[config.mk]
export PLATFORM = ihp-sg13g2
export DESIGN_NAME = seg_scan
export DESIGN_NICKNAME = d
export VERILOG_FILES = /design/src/rtl/seg_pkg.sv /design/src/rtl/seg_decode.sv /design/src/rtl/seg_scan.sv
export SDC_FILE = /design/constraint.sdc
export NUM_CORES = 1
export LEC_CHECK = 0
export BUFFER_PORTS_ARGS = -buffer_cell sg13g2_buf_2
export CAP_MARGIN = 0
export CORE_MARGIN = 20
export CORE_UTILIZATION = 55
export CTS_CLUSTER_SIZE = 5
export DETAILED_ROUTE_END_ITERATION = 8
export GPL_TIMING_DRIVEN = 0
export PLACE_DENSITY = 0.78
export SETUP_SLACK_MARGIN = 0.05
export SLEW_MARGIN = 0
export SYNTH_ARGS = -nofsm -noshare
export SYNTH_HDL_FRONTEND = slang
export SYNTH_SLANG_ARGS = --single-unit
[constraint.sdc]
create_clock -name clk -period 2.1 [get_ports clk]
set_input_delay 0.42 -clock clk [delete_from_list [all_inputs] [get_ports clk]]
set_output_delay 0.42 -clock clk [all_outputs]
set_load 0.01 [all_outputs]
[src/rtl/seg_pkg.sv]
// seg_pkg: shared types and constants for the seg_scan multiplexed 7-segment driver.
package seg_pkg;

  typedef enum logic {IDLE, SCAN} state_e;

  localparam logic [6:0] SEG_OFF = 7'h7F;
  localparam logic [7:0] EN_OFF  = 8'hFF;

  // Active-low a..g patterns (a = bit 6), entry n is the glyph for nibble n.
  localparam logic [15:0][6:0] SEG_TABLE = {
    7'h38, 7'h30, 7'h42, 7'h31, 7'h60, 7'h08, 7'h04, 7'h00,
    7'h0F, 7'h20, 7'h24, 7'h4C, 7'h06, 7'h12, 7'h4F, 7'h01
  };

  function automatic logic [6:0] segLookup(input logic [3:0] nibble);
    return SEG_TABLE[nibble];
  endfunction

endpackage

[src/rtl/seg_decode.sv]
// seg_decode: combinational hex nibble to active-low 7-segment pattern.
module seg_decode
  import seg_pkg::*;
(
  input  logic [3:0] nibble_i,
  output logic [6:0] seg_o
);

  assign seg_o = segLookup(nibble_i);

endmodule

[src/rtl/seg_scan.sv]
// seg_scan: time-multiplexed 7-segment driver that displays a per-frame snapshot.
// Optional brightness control (bright port, 8-phase PWM per slot) with SEG_DIM_EN.
module seg_scan
  import seg_pkg::*;
#(
  parameter int DIGITS = 4,
  parameter int DIV    = 16384
) (
  input  logic                clk,
  input  logic                rst_n,
  input  logic [4*DIGITS-1:0] num,
  input  logic [DIGITS-1:0]   dp_in,
  input  logic [DIGITS-1:0]   blank,
`ifdef SEG_DIM_EN
  input  logic [2:0]          bright,
`endif
  output logic [6:0]          y,
  output logic                dp,
  output logic [DIGITS-1:0]   en,
  output logic                frame_start
);

  localparam int CW = $clog2(DIV);
  localparam int IW = (DIGITS > 1) ? $clog2(DIGITS) : 1;
  localparam logic [CW-1:0]     CNT_MAX = CW'(DIV - 1);
  localparam logic [IW-1:0]     IDX_MAX = IW'(DIGITS - 1);
  localparam logic [DIGITS-1:0] EN_ALL  = DIGITS'(EN_OFF);

  state_e              state_q, state_d;
  logic [CW-1:0]       cnt_q, cnt_d;
  logic [IW-1:0]       idx_q, idx_d;
  logic [4*DIGITS-1:0] snapNum_q, snapNum_d;
  logic [DIGITS-1:0]   snapDp_q, snapDp_d;
  logic [DIGITS-1:0]   snapBlank_q, snapBlank_d;
  logic [DIGITS-1:0]   selEn_q, selEn_d;
  logic [6:0]          y_q, y_d;
  logic                dp_q, dp_d;
  logic                fs_q, fs_d;
  logic                tick, frameTick;
  logic [3:0]          nibbleSel;
  logic [6:0]          segPat;
  logic                dpSel, blankSel;

  assign tick      = (cnt_q == CNT_MAX);
  assign cnt_d     = tick ? '0 : cnt_q + 1'b1;
  assign frameTick = tick && ((state_q == IDLE) || (idx_q == IDX_MAX));

  // The _d snapshot already holds the live inputs on the capture tick, so digit 0 sees them at once.
  assign snapNum_d   = frameTick ? num   : snapNum_q;
  assign snapDp_d    = frameTick ? dp_in : snapDp_q;
  assign snapBlank_d = frameTick ? blank : snapBlank_q;

  assign nibbleSel = 4'(snapNum_d >> {idx_d, 2'b00});
  assign dpSel     = 1'(snapDp_d >> idx_d);
  assign blankSel  = 1'(snapBlank_d >> idx_d);

  seg_decode u_decode (
    .nibble_i (nibbleSel),
    .seg_o    (segPat)
  );

  always_ff @(posedge clk or negedge rst_n) begin
    if (!rst_n) begin
      state_q     <= IDLE;
      cnt_q       <= '0;
      idx_q       <= '0;
      snapNum_q   <= '0;
      snapDp_q    <= '0;
      snapBlank_q <= '0;
    end else begin
      state_q     <= state_d;
      cnt_q       <= cnt_d;
      idx_q       <= idx_d;
      snapNum_q   <= snapNum_d;
      snapDp_q    <= snapDp_d;
      snapBlank_q <= snapBlank_d;
    end
  end

  always_comb begin
    state_d = state_q;
    idx_d   = idx_q;
    if (tick) begin
      state_d = SCAN;
      idx_d   = frameTick ? '0 : idx_q + 1'b1;
    end
  end

  always_comb begin
    selEn_d = selEn_q;
    y_d     = y_q;
    dp_d    = dp_q;
    fs_d    = 1'b0;
    if (tick) begin
      fs_d = frameTick;
      if (blankSel) begin
        selEn_d = EN_ALL;
        y_d     = SEG_OFF;
        dp_d    = 1'b1;
      end else begin
        selEn_d = ~(DIGITS'(1) << idx_d);
        y_d     = segPat;
        dp_d    = ~dpSel;
      end
    end
  end

  always_ff @(posedge clk or negedge rst_n) begin
    if (!rst_n) begin
      selEn_q <= EN_ALL;
      y_q     <= SEG_OFF;
      dp_q    <= 1'b1;
      fs_q    <= 1'b0;
    end else begin
      selEn_q <= selEn_d;
      y_q     <= y_d;
      dp_q    <= dp_d;
      fs_q    <= fs_d;
    end
  end

  assign y           = y_q;
  assign dp          = dp_q;
  assign frame_start = fs_q;

`ifdef SEG_DIM_EN
  localparam int PH = DIV / 8;
  localparam int PW = (PH > 1) ? $clog2(PH) : 1;
  localparam logic [PW-1:0] PH_MAX = PW'(PH - 1);

  logic [PW-1:0]     phCnt_q, phCnt_d;
  logic [2:0]        phase_q, phase_d;
  logic [2:0]        bright_q, brightEff;
  logic [DIGITS-1:0] en_q, en_d;

  // Each slot restarts at phase 0 and steps through 8 phases of DIV/8 cycles.
  always_comb begin
    phCnt_d = phCnt_q + 1'b1;
    phase_d = phase_q;
    if (tick) begin
      phCnt_d = '0;
      phase_d = '0;
    end else if (phCnt_q == PH_MAX) begin
      phCnt_d = '0;
      phase_d = phase_q + 1'b1;
    end
  end

  assign brightEff = tick ? bright : bright_q;
  assign en_d      = (phase_d <= brightEff) ? selEn_d : EN_ALL;

  always_ff @(posedge clk or negedge rst_n) begin
    if (!rst_n) begin
      phCnt_q  <= '0;
      phase_q  <= '0;
      bright_q <= '0;
      en_q     <= EN_ALL;
    end else begin
      phCnt_q  <= phCnt_d;
      phase_q  <= phase_d;
      bright_q <= brightEff;
      en_q     <= en_d;
    end
  end

  assign en = en_q;
`else
  assign en = selEn_q;
`endif

endmodule

# == Word level (Yosys, flattened, before mapping) ==
# Memories as Yosys holds them, arrays and structs flattened.
# Cells that the tools add are included.
# totals
reg_bits,54
memories,1
output_inout_bits,13
mem_bits_ro,112
# op_classes
shifts,4
mux,11
n_addsub,2
eq_ne,2
reduce_logical,2
order_cmp,1
bitwise_logic,3
# mem_list
name,depth,width,read_ports,rd_ports_with_merged_regs,wr,line_no,text
(name not given),16,7,1,0,0,seg_pkg.sv:16,return SEG_TABLE[nibble];
# ops
op,count
2-to-1 mux 16 bit,1
right shift 16 x 4 -> 4 bit,1
adder 14 x 1 -> 14 bit (second input constant),1
equality test 14 bit (second input constant),1
2-to-1 mux 14 bit,1
2-to-1 mux 7 bit,2
2-to-1 mux 4 bit,3
right shift 4 x 2 -> 1 bit,2
< comparator 4 x 5 -> 1 bit (second input constant),1
2-to-1 mux 2 bit,2
inverter 4 bit,1
<< shifter 1 x 2 -> 4 bit (first input constant),1
adder 2 x 1 -> 2 bit (second input constant),1
equality test 2 bit (second input constant),1
2-to-1 mux 1 bit,2
inverter 1 bit,2
logical AND 1 bit,1
logical OR 1 bit,1

# == Depth between registers and ports, before layout ==
# Gate-level depths: netlist of run 1.
# depth
ltp_word,9
depth_mapped,11
depth_no_buf,9

# == Hierarchy ==
# Synthesis of run 1 repeated with hierarchy kept, for this count alone.
# unflattened
cells_unflattened,237
area_unflattened_um2,4780.8
# by_module_without_submodules
mod,cells_per_inst,area_each_um2,n_inst,seq_area_each_um2
seg_scan,199,4372.6,1,2596.4
seg_decode,38,408.2,1,0.0

# == Worst setup path before layout of run 1 ==
# Ideal clock, no wire load.
# synth_timing
path_kind,register to register
start,reg cnt_q[8]
end,reg y_q[3] (netlist: y[3])
stages_incl_launch_ff,9
arrival_time_ns,1.612
period_less_slack_ns,1.740
setup_slack_ns,0.360
setup_time_ns,0.127
cell_sequence,dfrbpq_1 -> nand4_1 -> or4_1 -> buf_4 -> o21ai_1 -> a221oi_1 -> nor4_2 -> mux4_1 -> o21ai_1
# synth_via
elab_chain_len,8
elab_cells_between_ends,11
cone_classes,1 x eq/ne; 2 x shift; 6 x mux; 1 x reduce/logical; 1 x memory
# synth_lines
item,line_no,text
from (decl),seg_scan.sv:30,"logic [CW-1:0] cnt_q, cnt_d;"
from (signal assigned),seg_scan.sv:72,cnt_q <= cnt_d;
equality test 14 bit (*),seg_scan.sv:44,assign tick = (cnt_q == CNT_MAX);
logical AND 1 bit,seg_scan.sv:46,assign frameTick = tick && ((state_q == IDLE) || (idx_q == IDX_MAX));
2-to-1 mux 2 bit,seg_scan.sv:85,idx_d = frameTick ? '0 : idx_q + 1'b1;
2-to-1 mux 2 bit,seg_scan.sv:83,if (tick) begin
right shift 16 x 4 -> 4 bit,seg_scan.sv:53,"assign nibbleSel = 4'(snapNum_d >> {idx_d, 2'b00});"
memory (16 x 7 bit),--,
2-to-1 mux 7 bit (implied by the code),seg_pkg.sv:16,
2-to-1 mux 7 bit,seg_scan.sv:96,if (blankSel) begin
to (signal assigned),seg_scan.sv:116,y_q <= y_d;
to (decl),seg_scan.sv:36,"logic [6:0] y_q, y_d;"
# Every way passes the cells marked *; elsewhere a longest branch is shown, timed or not. The select of a mux whose other input is x is not followed.
# A chain may end at the register's enable or synchronous reset.

# == Worst setup path in the final report of run 1 ==
# layout_timing
start,reg cnt_q[11]
end,reg y_q[1] (netlist: y[1])
# The elaborated chain is that of the path after synthesis.

==> results of run 1 <==
[cell type report]
| class | instances | area (sq um) |
|---|---|---|
| flip-flops and latches | 53 | 2600 |
| plain buffers | 11 | 111 |
| fillers | 436 | 2780 |
| inverters | 24 | 131 |
| clock inverters | 3 | 16.3 |
| multi-input cells | 194 | 2270 |
| repair buffers | 73 | 633 |
| clock buffers | 9 | 131 |
[sequential cells by signal (all words and copies together) (netlist names)]
| register | count |
|---|---|
| cnt_q | 14 |
| dp | 1 |
| en | 4 |
| frame_start | 1 |
| idx_q | 2 |
| snapBlank_q | 3 |
| snapDp_q | 4 |
| snapNum_q | 16 |
| state_q | 1 |
| y | 7 |
[what timing repair did]
item / CTS / global route
endpoints found under the setup margin: 8 / 17
pin swaps: 3 / 10
setup buffers: 5 / 11
resized for setup: 4 / 15
[cell families (layout without fill, tap and decap cells)]
logic type | after synthesis | after routing | synth area share [%]
muxes | 29 | 29 | 10.8
and+or+nand+nor | 95 | 95 | 18.0
xor gates and xnor gates | 14 | 14 | 4.00
DFF | 53 | 53 | 51.1
buffers and inverters | 36 | 120 | 4.78
AOI/OAI and AO/OA | 56 | 56 | 11.4
[power groups by stage]
| stage | clock, mW | combinational [mW] | sequential (mW) |
|---|---|---|---|
| CTS | 0.380 | 0.0732 | 1.34 |
| global placement | 0 | 0.0656 | 1.36 |
| global route | 0.418 | 0.0815 | 1.34 |
| detailed placement | 0 | 0.0725 | 1.36 |
| finish | 0.371 | 0.0757 | 1.34 |
| floorplan | 0 | 0.0330 | 1.35 |
[stage by stage]
step | area, sq um | hold slack [ps] | TNS (ps) | setup slack (ps)
after detailed placement | 5560 | 273 | -433 | -114
after CTS | 5760 | 286 | 0 | 52.4
after floorplan | 5080 | 260 | 0 | 360
final | 5890 | 280 | 0 | 157
after global placement | 5430 | 270 | 0 | 29.3
after global routing | 5890 | 296 | 0 | 34.2
[synthesized netlist by cell type]
cell	count	area [sq um]
sg13g2_dfrbpq_1	53	2600
sg13g2_nand2b_1	4	36.3
sg13g2_or3_1	2	25.4
sg13g2_nand3b_1	3	38.1
sg13g2_a21oi_2	1	14.5
sg13g2_and3_1	5	63.5
sg13g2_a21o_1	8	102
sg13g2_xor2_1	3	43.5
sg13g2_mux2_2	1	20.0
sg13g2_a221oi_1	4	58.1
sg13g2_nor4_2	3	65.3
sg13g2_nand2_1	25	181
sg13g2_buf_1	9	65.3
sg13g2_a22oi_1	8	86.8
sg13g2_nor3_2	2	32.7
sg13g2_nand4_1	5	54.4
sg13g2_buf_2	1	9.07
sg13g2_mux4_1	1	38.1
sg13g2_xnor2_1	11	160
sg13g2_nand3_1	16	145
sg13g2_a21oi_1	18	163
sg13g2_nor4_1	1	10.9
sg13g2_buf_4	1	14.5
sg13g2_nor2b_2	1	12.7
sg13g2_o21ai_1	17	154
sg13g2_or2_1	2	18.1
sg13g2_or4_1	1	14.5
sg13g2_nor2b_1	4	36.3
sg13g2_nor2_1	13	94.3
sg13g2_nor3_1	3	27.2
sg13g2_and2_1	2	18.1
sg13g2_nand2_2	2	21.8
sg13g2_mux2_1	27	490
sg13g2_inv_1	24	131
sg13g2_or4_2	1	16.3
sg13g2_buf_8	1	23.6
[metal layers]
| layer | wire length [microns] | part of all wire [%] |
|---|---|---|
| Metal5 | 15 | 0.15 |
| Metal4 | 426 | 4.3 |
| Metal3 | 4580 | 46 |
| Metal2 | 4850 | 49 |
[final timing paths]
check                          endpoint  slack [ps]  cells after the start
setup / recovery                   y[1]         160                     14
hold / removal                 cnt_q[0]         280                      1
setup reg to reg                   y[1]         160                     14
hold reg to reg                cnt_q[0]         280                      1
max in group asynchronous   frame_start         870                      5
min in group asynchronous  snapNum_q[3]         640                      3
==> out/metrics.sh, run 1 <==
DESIGN.DIE.AREA_SQ_UM=18500
CRITICALPATHCATEGORY='register to register'
PIN_COUNT_OF_THE_BIGGEST_NET_ENTERING_GLOBAL_ROUTING=9
SLEW_VIOL_FINAL=0
SWITCHING_POWER_uW=253
GPL.FINAL_WEIGHTED_CONGESTION=0.491
YOSYS_REGISTER_BITS=53
SETUP_VIOLATIONS=0
TOP_LEVEL_PORTS=39
CRIT_CHAIN='nand4_1 > buf_4 > nor4_2 > buf_2 > buf_8 > buf_2 > nand2_2 > a221oi_1 > nor4_2 > buf_2 > buf_1 > nor3_1 > a22oi_1 > a21o_1'
GLOBAL_ROUTE.USAGE.METAL4_PCT=0.284
ACHIEVABLE-FREQUENCY_MHz=515
GRT_FIRST_PASS_WIRELENGTH_MICRONS=15300
TIMING.MAX_SLEW.REL_SLACK_PCT=89.4
CRIT_BUF_INV=6
TRACK_USAGE_PCT=7.60
CELL_CLASS_CONTRIBUTING_THE_BIGGEST_SHARE_OF_WORST_PATH_DELAY='buffers and inverters'
POWERDENSITY_nW_PER_UM2=303
DRTPASS1ITERATIONS=4
COMBINATIONAL_CELL_FRACTION_OF_TOTAL_POWER_PCT=4.2
GLOBALROUTEMETAL2UTIL_PCT=18.2
GRT_SETUP_UNREPAIRED='no'
FINAL_CYCLE_SHARE_PCT=92.5
POST-ROUTE-UTIL_PCT=68.0
STARTING_DENSITY_OF_THE_CORE_PCT=58.6
USE_METAL3_PCT=12.6
FP.COREAREA_SQ_UM=8670
CP_DATA_ARRIVAL_TIME_PS=2060
GLOBALROUTE.BUSIESTLAYER='Metal2'
WORST_PATH_MOST_REPEATED_CELL='sg13g2_buf_2'
LAYOUT.CELLS.MOST_COMMON='sg13g2_dfrbpq_1'
DPL.CELL_COUNT=340
CTS_SINK_COUNT=53
SYNTH_SEQ_AREA_SHARE_PCT=51.1
MIN_FROM='cnt_q[0]'
FLOORPLAN.DIE.HEIGHT_MICRONS=136
DRV_FANOUT=0
CRIT_FANOUT=8
SLOWEST_STAGE='sg13g2_dfrbpq_1'
MAX_CAP_VIOL_COUNT=0
TRITONCTS='built'
FINAL_HOLD_VIOL_COUNT=0
FLOORPLAN.ROWS=24
DETAIL_ROUTE.DRC_VIOLATIONS=0
R2R-START='cnt_q[11]'
PLACE.DETAILED.HPWL_MICRONS=7640
POSTSYNTHCELLCOUNT=283
DRT-WIRELENGTH-PER-CELL_MICRONS=26.9
GROWTH_OF_DESIGN_AREA_FROM_SYNTHESIS_TO_FINISH_PCT=15.9
CRIT_PATH_MAX_INCR_DELAY_PS=230
H_TREE_LVL_COUNT=3
NUMBER_OF_HOLD_BUFFERS_ADDED_AFTER_CTS=0
DRT_WL_TOTAL_MICRONS=9870
WORST_SKEW_PAIR.LATE_LATENCY_PS=230
CTS-ROOT-TO-SINK-BUFFERS=2
SW_FRAC_OF_TOTAL_PCT=14.2
DR_TOTAL_VIAS=2310
SETUP.WORST_PATH.START_CLASS='register'
CTS_ROOT_BUFFER='sg13g2_buf_4'
LAYOUT.CELLS.MOST_COMMON_LIST='sg13g2_dfrbpq_1, sg13g2_buf_2, sg13g2_buf_1, sg13g2_inv_1, sg13g2_mux2_1'
MAX-VDD-IR-DROP_mV=7.19
FINAL-INSTANCE-COUNT-EXCL-FILL=367
MIN_PATH_TYPE='register to register'
CLK_PIN_SLEW_PS=50
POST-LAYOUT-TOTAL-POWER_mW=1.79
SKEW_PS=4.54
YOSYS_WARNINGS=1
VIAS_PER_CELL=6.29
TIMING.CRITICAL_PATH.REQUIRED_PS=2220
NUM-NETS-FINAL=392
FINAL_ANTENNA_NET_COUNT=0
WORSTSETUPSTARTPOINT='cnt_q[11]'
MIN_TCLK_POST_ROUTE_PS=1940
GLOBALROUTEOVERFLOWTOTAL=0
FIRST_GLOBAL_VIAS=2363
DIE_WIDTH_MICRONS=136
TYPE_OF_DESTINATION_OF_THE_CRITICAL_PATH='register'
SEQ_POWER_SHARE_PCT=75.0
ANTENNA_CELLS=0
STATUS='finished clean'
TAP-CELL-COUNT=0
POSTSYNTHAREAPERCELL_SQ_UM=18.0
SHARE_OF_LAYOUT_CELLS_ABOVE_DRIVE_STRENGTH_1_PCT=22.3
SYNTH_FP_NETS=309
STATIC-LEAKAGE-POWER_nW=206
NETLIST_AREA_SQ_UM=5080
NUMPORTBUFFERS=38
GRT_ANTENNA_BEFORE_REPAIR=0
SYNTH_CELL_TYPES=36
TIGHTESTPINTRANSITION_PS=265
DRT-INITIAL-DRC-COUNT=122
POWER_FRAC_CLOCK_PCT=20.7
NUMCTSBUFFERS=9
INTPOWER_mW=1.53
No activity file was read; power rests on OpenSTA's default activity.
==> inputs of run 2 (changes only) <==
PLACE_DENSITY = 0.79   (was 0.78)
SYNTH_HIERARCHICAL = 1   (was not set)
==> run 2 against run 1 <==
  * Synthesized area down 5.9%
  * Sequential cell count stayed put
  * Synthesized cell count fell by 16%
  * Sequential share of layout area grew 1.1 points
  * Power down 3.1%
  * Highest routed layer is now Metal4
==> out/metrics.sh, run 2 <==
STATUS='finished clean'
R2R_SETUP_SLACK_PS=80
MAX_CAP_VIOL_COUNT=0
NUMBER_OF_LOGIC_STAGES_ON_THE_CRITICAL_PATH_INCLUDING_BUFFERING=16
POST-ROUTE-WORST-SETUP-SLACK_PS=75.7
ACHIEVABLE-FREQUENCY_MHz=494
DRTPASS1ITERATIONS=4
FP.COREAREA_SQ_UM=8050
TIMING.CRITICAL_PATH.REQUIRED_PS=2210
FINAL_ANTENNA_NET_COUNT=0
DR_TOTAL_VIAS=1947
CELL_CLASS_CONTRIBUTING_THE_BIGGEST_SHARE_OF_WORST_PATH_DELAY='buffers and inverters'
FINAL_CYCLE_SHARE_PCT=96.4
R2R-START='cnt_q[0]'
TIMING.MAX_SLEW.REL_SLACK_PCT=90.1
SYNTH_MOST_COMMON_CELL='sg13g2_dfrbpq_1'
DRT-WIRELENGTH-PER-CELL_MICRONS=25.3
STARTING_DENSITY_OF_THE_CORE_PCT=59.4
TOP_LEVEL_PORTS=39
H_TREE_LVL_COUNT=3
YOSYS_WARNINGS=4
FLOORPLAN.ROWS=23
REGISTER_CONTAINING_THE_MOST_FLIP_FLOPS_IN_THE_FINAL_LAYOUT='snapNum_q'
LAYOUT.CELLS.MOST_COMMON='sg13g2_dfrbpq_1'
FIRST_GLOBAL_VIAS=2017
WORSTSETUPSTARTPOINT='cnt_q[0]'
SETUP_VIOLATIONS=0
TIGHTESTPINTRANSITION_PS=249
YOSYS_REGISTER_BITS=53
NUMCTSBUFFERS=9
SYNTH_CELL_TYPES=33
PLACE.DETAILED.HPWL_MICRONS=6090
MAX_FFS_PER_REGISTER=16
CRITICALPATHCATEGORY='register to register'
MAX-VDD-IR-DROP_mV=2.37
NUM-NETS-FINAL=353
SLEW_VIOL_FINAL=0
FLOORPLAN.DIE.HEIGHT_MICRONS=133
DRV_FANOUT=0
SKEW_PS=4.67
NUMBER_OF_HOLD_BUFFERS_ADDED_AFTER_CTS=0
SHARE_OF_LAYOUT_CELLS_ABOVE_DRIVE_STRENGTH_1_PCT=26.2
TAP-CELL-COUNT=0
CP_DATA_ARRIVAL_TIME_PS=2140
POST-ROUTE-UTIL_PCT=71.6
CRIT_CHAIN='nand4_1 > buf_2 > nor4_2 > and2_1 > buf_8 > buf_16 > buf_16 > mux2_1 > mux4_1 > buf_16 > buf_16 > nor2b_2 > buf_1 > a22oi_1 > o21ai_1 > o21ai_1'
GROWTH_OF_DESIGN_AREA_FROM_SYNTHESIS_TO_FINISH_PCT=20.6
LAYOUT.CELLS.MOST_COMMON_LIST='sg13g2_dfrbpq_1, sg13g2_buf_2, sg13g2_buf_1, sg13g2_mux2_1, sg13g2_inv_1'
GPL.FINAL_WEIGHTED_CONGESTION=0.493
TRACK_USAGE_PCT=6.54
RR_ENDPOINT='y[5]'
NETLIST_AREA_SQ_UM=4780
DRT-INITIAL-DRC-COUNT=177
R2R.WORST_PATH.CELLS=16
CTS-ROOT-TO-SINK-BUFFERS=2
ANTENNA_CELLS=0
MIN_PATH_TYPE='register to register'
GRT_FIRST_PASS_WIRELENGTH_MICRONS=12800
SETUP.WORST_PATH.START_CLASS='register'
NUMPORTBUFFERS=38
DP_WORST_SETUP_SLACK_PS=-386
POWERDENSITY_nW_PER_UM2=300
TRITONCTS='built'
DIE_WIDTH_MICRONS=133
CP-ENDPOINT='y[5]'
GRT_ANTENNA_BEFORE_REPAIR=0
GRT_SETUP_UNREPAIRED='yes'
SYNTH_SEQ_AREA_SHARE_PCT=54.3
SYNTH_AREA_LEADERS='sg13g2_dfrbpq_1, sg13g2_mux2_1, sg13g2_o21ai_1'
CRIT_BUF_INV=7
TYPE_OF_DESTINATION_OF_THE_CRITICAL_PATH='register'
SLOWEST_STAGE='sg13g2_mux4_1'
SYNTH_TOP_AREA_SHARE_PCT=54.3
DETAIL_ROUTE.DRC_VIOLATIONS=0
POSTSYNTHCELLCOUNT=237
YS.FLOP_TYPE='sg13g2_dfrbpq_1'
CRIT_FANOUT=8
FINAL_HOLD_VIOL_COUNT=0
PIN_COUNT_OF_THE_BIGGEST_NET_ENTERING_GLOBAL_ROUTING=9
CTS_ROOT_BUFFER='sg13g2_buf_4'
DESIGN.DIE.AREA_SQ_UM=17800
CLK_PIN_SLEW_PS=50
WORST_PATH_MOST_REPEATED_CELL='sg13g2_buf_16'
VIAS_PER_CELL=5.94
GLOBALROUTEOVERFLOWTOTAL=0
MIN_TCLK_POST_ROUTE_PS=2020
SYNTH_FP_NETS=263
SYNTH_TOP_CELLS_BY_COUNT='sg13g2_dfrbpq_1, sg13g2_mux2_1, sg13g2_inv_1, sg13g2_o21ai_1, sg13g2_nand2_1'
POSTSYNTHAREAPERCELL_SQ_UM=20.2
SYNTH.LARGEST_AREA_CELL='sg13g2_dfrbpq_1'
CTS_SINK_COUNT=53
STATIC-LEAKAGE-POWER_nW=186
DRT_WL_TOTAL_MICRONS=8310
CRIT_PATH_MAX_INCR_DELAY_PS=230
WORST_SKEW_PAIR.LATE_LATENCY_PS=230
[run 2: cell types whose count changed in the layout (fill, tap and decap cells not counted), moves of 5 or more]
cell	before	now
sg13g2_dfrbpq_1	51	46
sg13g2_nand3_1	16	5
sg13g2_nand2b_1	4	11
sg13g2_nor2_1	12	6
sg13g2_dfrbpq_2	2	7
sg13g2_buf_8	1	6
sg13g2_nand2_1	25	19
sg13g2_buf_2	49	44
sg13g2_a21oi_1	16	4
sg13g2_a21o_1	7	1
[run 2: report_power, final]
group / switching, mW / total [mW] / internal (mW)
clock network: 0.212 / 0.375 / 0.162
logic: 0.0190 / 0.0338 / 0.0147
registers: 0 / 1.32 / 1.32
total: 0.231 / 1.73 / 1.50
[run 2: per-stage QoR]
stage	std cells	cell area (sq um)	power, mW	setup TNS, ps	hold slack [ps]
final	328	5760	1.73	0	282
after global routing	328	5760	1.78	-138	291
after CTS	315	5540	1.74	0	282
after detailed placement	294	5260	1.37	-2370	273
after global placement	275	5130	1.37	0	270
after floorplan	237	4780	1.34	0	260
[run 2: worst min path at each step]
stage / startpoint / cells after the start / end
2_1_floorplan: cnt_q[9] / 1 / cnt_q[9]
3_3_place_gp: cnt_q[3] / 1 / cnt_q[3]
3_5_place_dp: cnt_q[9] / 1 / cnt_q[9]
4_1_cts: cnt_q[0] / 1 / cnt_q[0]
5_1_grt: cnt_q[6] / 1 / cnt_q[6]
6_report: cnt_q[3] / 1 / cnt_q[3]
[run 2: layout make-up]
cell class	instances	area [sq um]
clock buffers	9	131
fillers	360	2290
repair buffers	79	797
plain buffers	14	252
inverters	21	120
flip-flops and latches	53	2610
clock inverters	3	16.3
multi-input cells	149	1840
[run 2: metal layers]
metal	track usage, %	wire, microns	vias up
Metal3	10.2	3630	44
Metal1	-	-	1029
Metal2	16.8	4410	874
Metal5	0	0	-
Metal4	0	276	0
[run 2: worst register-to-register path, stage delays in order, from the launching register on]
cell	delay, ps
sg13g2_dfrbpq_2	200
sg13g2_nand4_1	120
sg13g2_buf_2	110
sg13g2_nor4_2	170
sg13g2_and2_1	140
sg13g2_buf_8	90
sg13g2_buf_16	70
sg13g2_buf_16	70
sg13g2_mux2_1	160
sg13g2_mux4_1	230
sg13g2_buf_16	100
sg13g2_buf_16	70
sg13g2_nor2b_2	90
sg13g2_buf_1	100
sg13g2_a22oi_1	70
sg13g2_o21ai_1	50
sg13g2_o21ai_1	60
[run 2: cells by family after synthesis]
group / after synthesis / synth area share, %
flip-flops: 53 / 54.3
AND/OR/NAND/NOR: 71 / 13.7
multiplexers: 30 / 13.1
AO/OA/AOI/OAI: 33 / 6.71
XOR/XNOR: 15 / 4.55
buffers and inverters: 35 / 7.67
[run 2: repair_timing]
action / 4_1_cts / 5_1_grt
gates cloned: 0 / 0
gates resized for setup: 18 / 13
setup buffers: 9 / 13
setup endpoints to repair: 7 / 7
pin swaps: 7 / 16
==> inputs of run 3 (changes only) <==
CORE_ASPECT_RATIO = 0.7   (was not set)
==> run 3 against run 2 <==
  * Sequential share of layout area is 0.20 points higher
  * Critical endpoint is now y[4]
  * Critical path type unchanged
  * Hold slack better by 5.4 ps
  * Sequential cell count stayed put
  * Critical path depth is 2 lower
  * Final cell count stayed put
  * Clock skew is 3.0 ps higher
  * Sequential power hardly changed
  * Largest cell class unchanged
  * Die area is 0.67% higher
  * Clock-buffer cell count stayed put
  * Utilization is 0.54 points higher
  * Register-to-register slack better by 20 ps
  * Highest routed layer unchanged
==> out/metrics.sh, run 3 (same netlist as run 2, synthesis figures left out) <==
NUMBER_OF_HOLD_BUFFERS_ADDED_AFTER_CTS=0
H_TREE_LVL_COUNT=3
TIGHTESTPINTRANSITION_PS=252
WORST_PATH_MOST_REPEATED_CELL='sg13g2_buf_16'
DRV_FANOUT=0
FINAL_HOLD_VIOL_COUNT=0
TRACK_USAGE_PCT=6.71
STARTING_DENSITY_OF_THE_CORE_PCT=60.0
SLOWEST_STAGE='sg13g2_mux4_1'
NUMPORTBUFFERS=38
R2R-START='cnt_q[7]'
GRT_SETUP_UNREPAIRED='yes'
REGISTER_CONTAINING_THE_MOST_FLIP_FLOPS_IN_THE_FINAL_LAYOUT='snapNum_q'
POST-ROUTE-UTIL_PCT=72.1
CTS-ROOT-TO-SINK-BUFFERS=2
CRIT_FANOUT=8
CTS_ROOT_BUFFER='sg13g2_buf_4'
MAX_CAP_VIOL_COUNT=0
R2R_SETUP_SLACK_PS=90
CLK_PIN_SLEW_PS=50
DETAIL_ROUTE.DRC_VIOLATIONS=0
SHARE_OF_LAYOUT_CELLS_ABOVE_DRIVE_STRENGTH_1_PCT=27.7
RR_ENDPOINT='y[4]'
FIRST_GLOBAL_VIAS=2101
MIN_TCLK_POST_ROUTE_PS=2010
TIMING.MAX_SLEW.REL_SLACK_PCT=89.9
TAP-CELL-COUNT=0
STATUS='finished clean'
FINAL_ANTENNA_NET_COUNT=0
NUM-NETS-FINAL=353
GLOBALROUTEOVERFLOWTOTAL=0
DRT-WIRELENGTH-PER-CELL_MICRONS=26.6
GRT_ANTENNA_BEFORE_REPAIR=0
MAX_FFS_PER_REGISTER=16
CP-ENDPOINT='y[4]'
CRIT_PATH_MAX_INCR_DELAY_PS=260
STATIC-LEAKAGE-POWER_nW=182
PIN_COUNT_OF_THE_BIGGEST_NET_ENTERING_GLOBAL_ROUTING=9
MIN_PATH_TYPE='register to register'
GPL.FINAL_WEIGHTED_CONGESTION=0.514
DRT_WL_TOTAL_MICRONS=8740
MAX-VDD-IR-DROP_mV=3.38
CTS_SINK_COUNT=53
GRT_FIRST_PASS_WIRELENGTH_MICRONS=13300
SLEW_VIOL_FINAL=0
ACHIEVABLE-FREQUENCY_MHz=498
HOLD_WS_PS=287
DIE_WIDTH_MICRONS=151
FLOORPLAN.DIE.HEIGHT_MICRONS=118
R2R.WORST_PATH.CELLS=14
LAYOUT.CELLS.MOST_COMMON_LIST='sg13g2_dfrbpq_1, sg13g2_buf_2, sg13g2_buf_1, sg13g2_mux2_1, sg13g2_inv_1'
GROWTH_OF_DESIGN_AREA_FROM_SYNTHESIS_TO_FINISH_PCT=20.1
CP_DATA_ARRIVAL_TIME_PS=2130
WORSTSETUPSTARTPOINT='cnt_q[7]'
SETUP.WORST_PATH.START_CLASS='register'
DRTPASS1ITERATIONS=4
DESIGN.DIE.AREA_SQ_UM=17900
ANTENNA_CELLS=0
CRITICALPATHCATEGORY='register to register'
NUMCTSBUFFERS=9
FINAL_CYCLE_SHARE_PCT=95.5
TIMING.CRITICAL_PATH.REQUIRED_PS=2220
TIMING.SETUP.TNS_PS=0
SKEW_PS=7.66
TOP_LEVEL_PORTS=39
CRIT_CHAIN='nand4_1 > nor4_2 > and2_1 > buf_8 > buf_16 > buf_16 > mux2_1 > mux4_1 > buf_8 > buf_16 > nor3_2 > a21oi_2 > o21ai_1 > o21ai_1'
LAYOUT.CELLS.MOST_COMMON='sg13g2_dfrbpq_1'
PLACE.DETAILED.HPWL_MICRONS=6410
TRITONCTS='built'
DR_TOTAL_VIAS=1955
FP.COREAREA_SQ_UM=7960
DRT-INITIAL-DRC-COUNT=91
TYPE_OF_DESTINATION_OF_THE_CRITICAL_PATH='register'
WORST_SKEW_PAIR.LATE_LATENCY_PS=240
POWERDENSITY_nW_PER_UM2=303
VIAS_PER_CELL=5.96
FLOORPLAN.ROWS=19
SETUP_VIOLATIONS=0
-- run 3: cell type report --
| class | count | area [sq um] |
|---|---|---|
| Inverter | 21 | 122 |
| Buffer | 13 | 207 |
| Sequential cell | 53 | 2610 |
| Multi-Input combinational cell | 149 | 1850 |
| Timing Repair Buffer | 80 | 802 |
| Clock inverter | 3 | 16.3 |
| Clock buffer | 9 | 131 |
| Fill cell | 349 | 2220 |
-- run 3: worst min-delay path by stage --
stage / start / to / slack [ps] / cells after the start
after floorplan: cnt_q[9] / cnt_q[9] / 260 / 1
after detailed placement: cnt_q[7] / cnt_q[7] / 270 / 1
after CTS: cnt_q[13] / cnt_q[13] / 290 / 1
final: cnt_q[9] / cnt_q[9] / 290 / 1
after global placement: cnt_q[3] / cnt_q[3] / 270 / 1
after global routing: cnt_q[13] / cnt_q[13] / 300 / 1
-- run 3: metal layers --
metal	global-route usage [%]	wire, microns	vias to the layer above
Metal5	0	0	-
Metal4	0	205	0
Metal3	12.1	4420	42
Metal2	15.1	4120	880
Metal1	-	-	1033
-- run 3: stage by stage --
step                      setup WS [ps]  std cells  instance area [sq um]  power [mW]
final                              93.6        328                   5740        1.74
after global routing              -4.65        328                   5740        1.79
after CTS                          45.3        317                   5560        1.75
after detailed placement           -349        294                   5260        1.37
after global placement              126        275                   5130        1.37
after floorplan                     271        237                   4780        1.34
-- run 3: critical path: cells and delay by family (launching register included) --
kind                   cells  cell delay (ps)
AO/OA/AOI/OAI              3              230
buffers and inverters      5              410
flip-flops                 1              190
multiplexers               2              430
AND/OR/NAND/NOR            4              630
-- run 3: power by group --
group          switching [mW]  internal [mW]  total [mW]
logic                  0.0196         0.0147      0.0343
clock network           0.223          0.163       0.386
registers                   0           1.32        1.32
-- run 3: timing repair --
| item | CTS | global route |
|---|---|---|
| setup buffers | 11 | 12 |
| pin swaps | 6 | 14 |
| hold endpoints to repair | 0 | 0 |
| setup endpoints to repair | 7 | 7 |
| gates resized for setup | 20 | 19 |
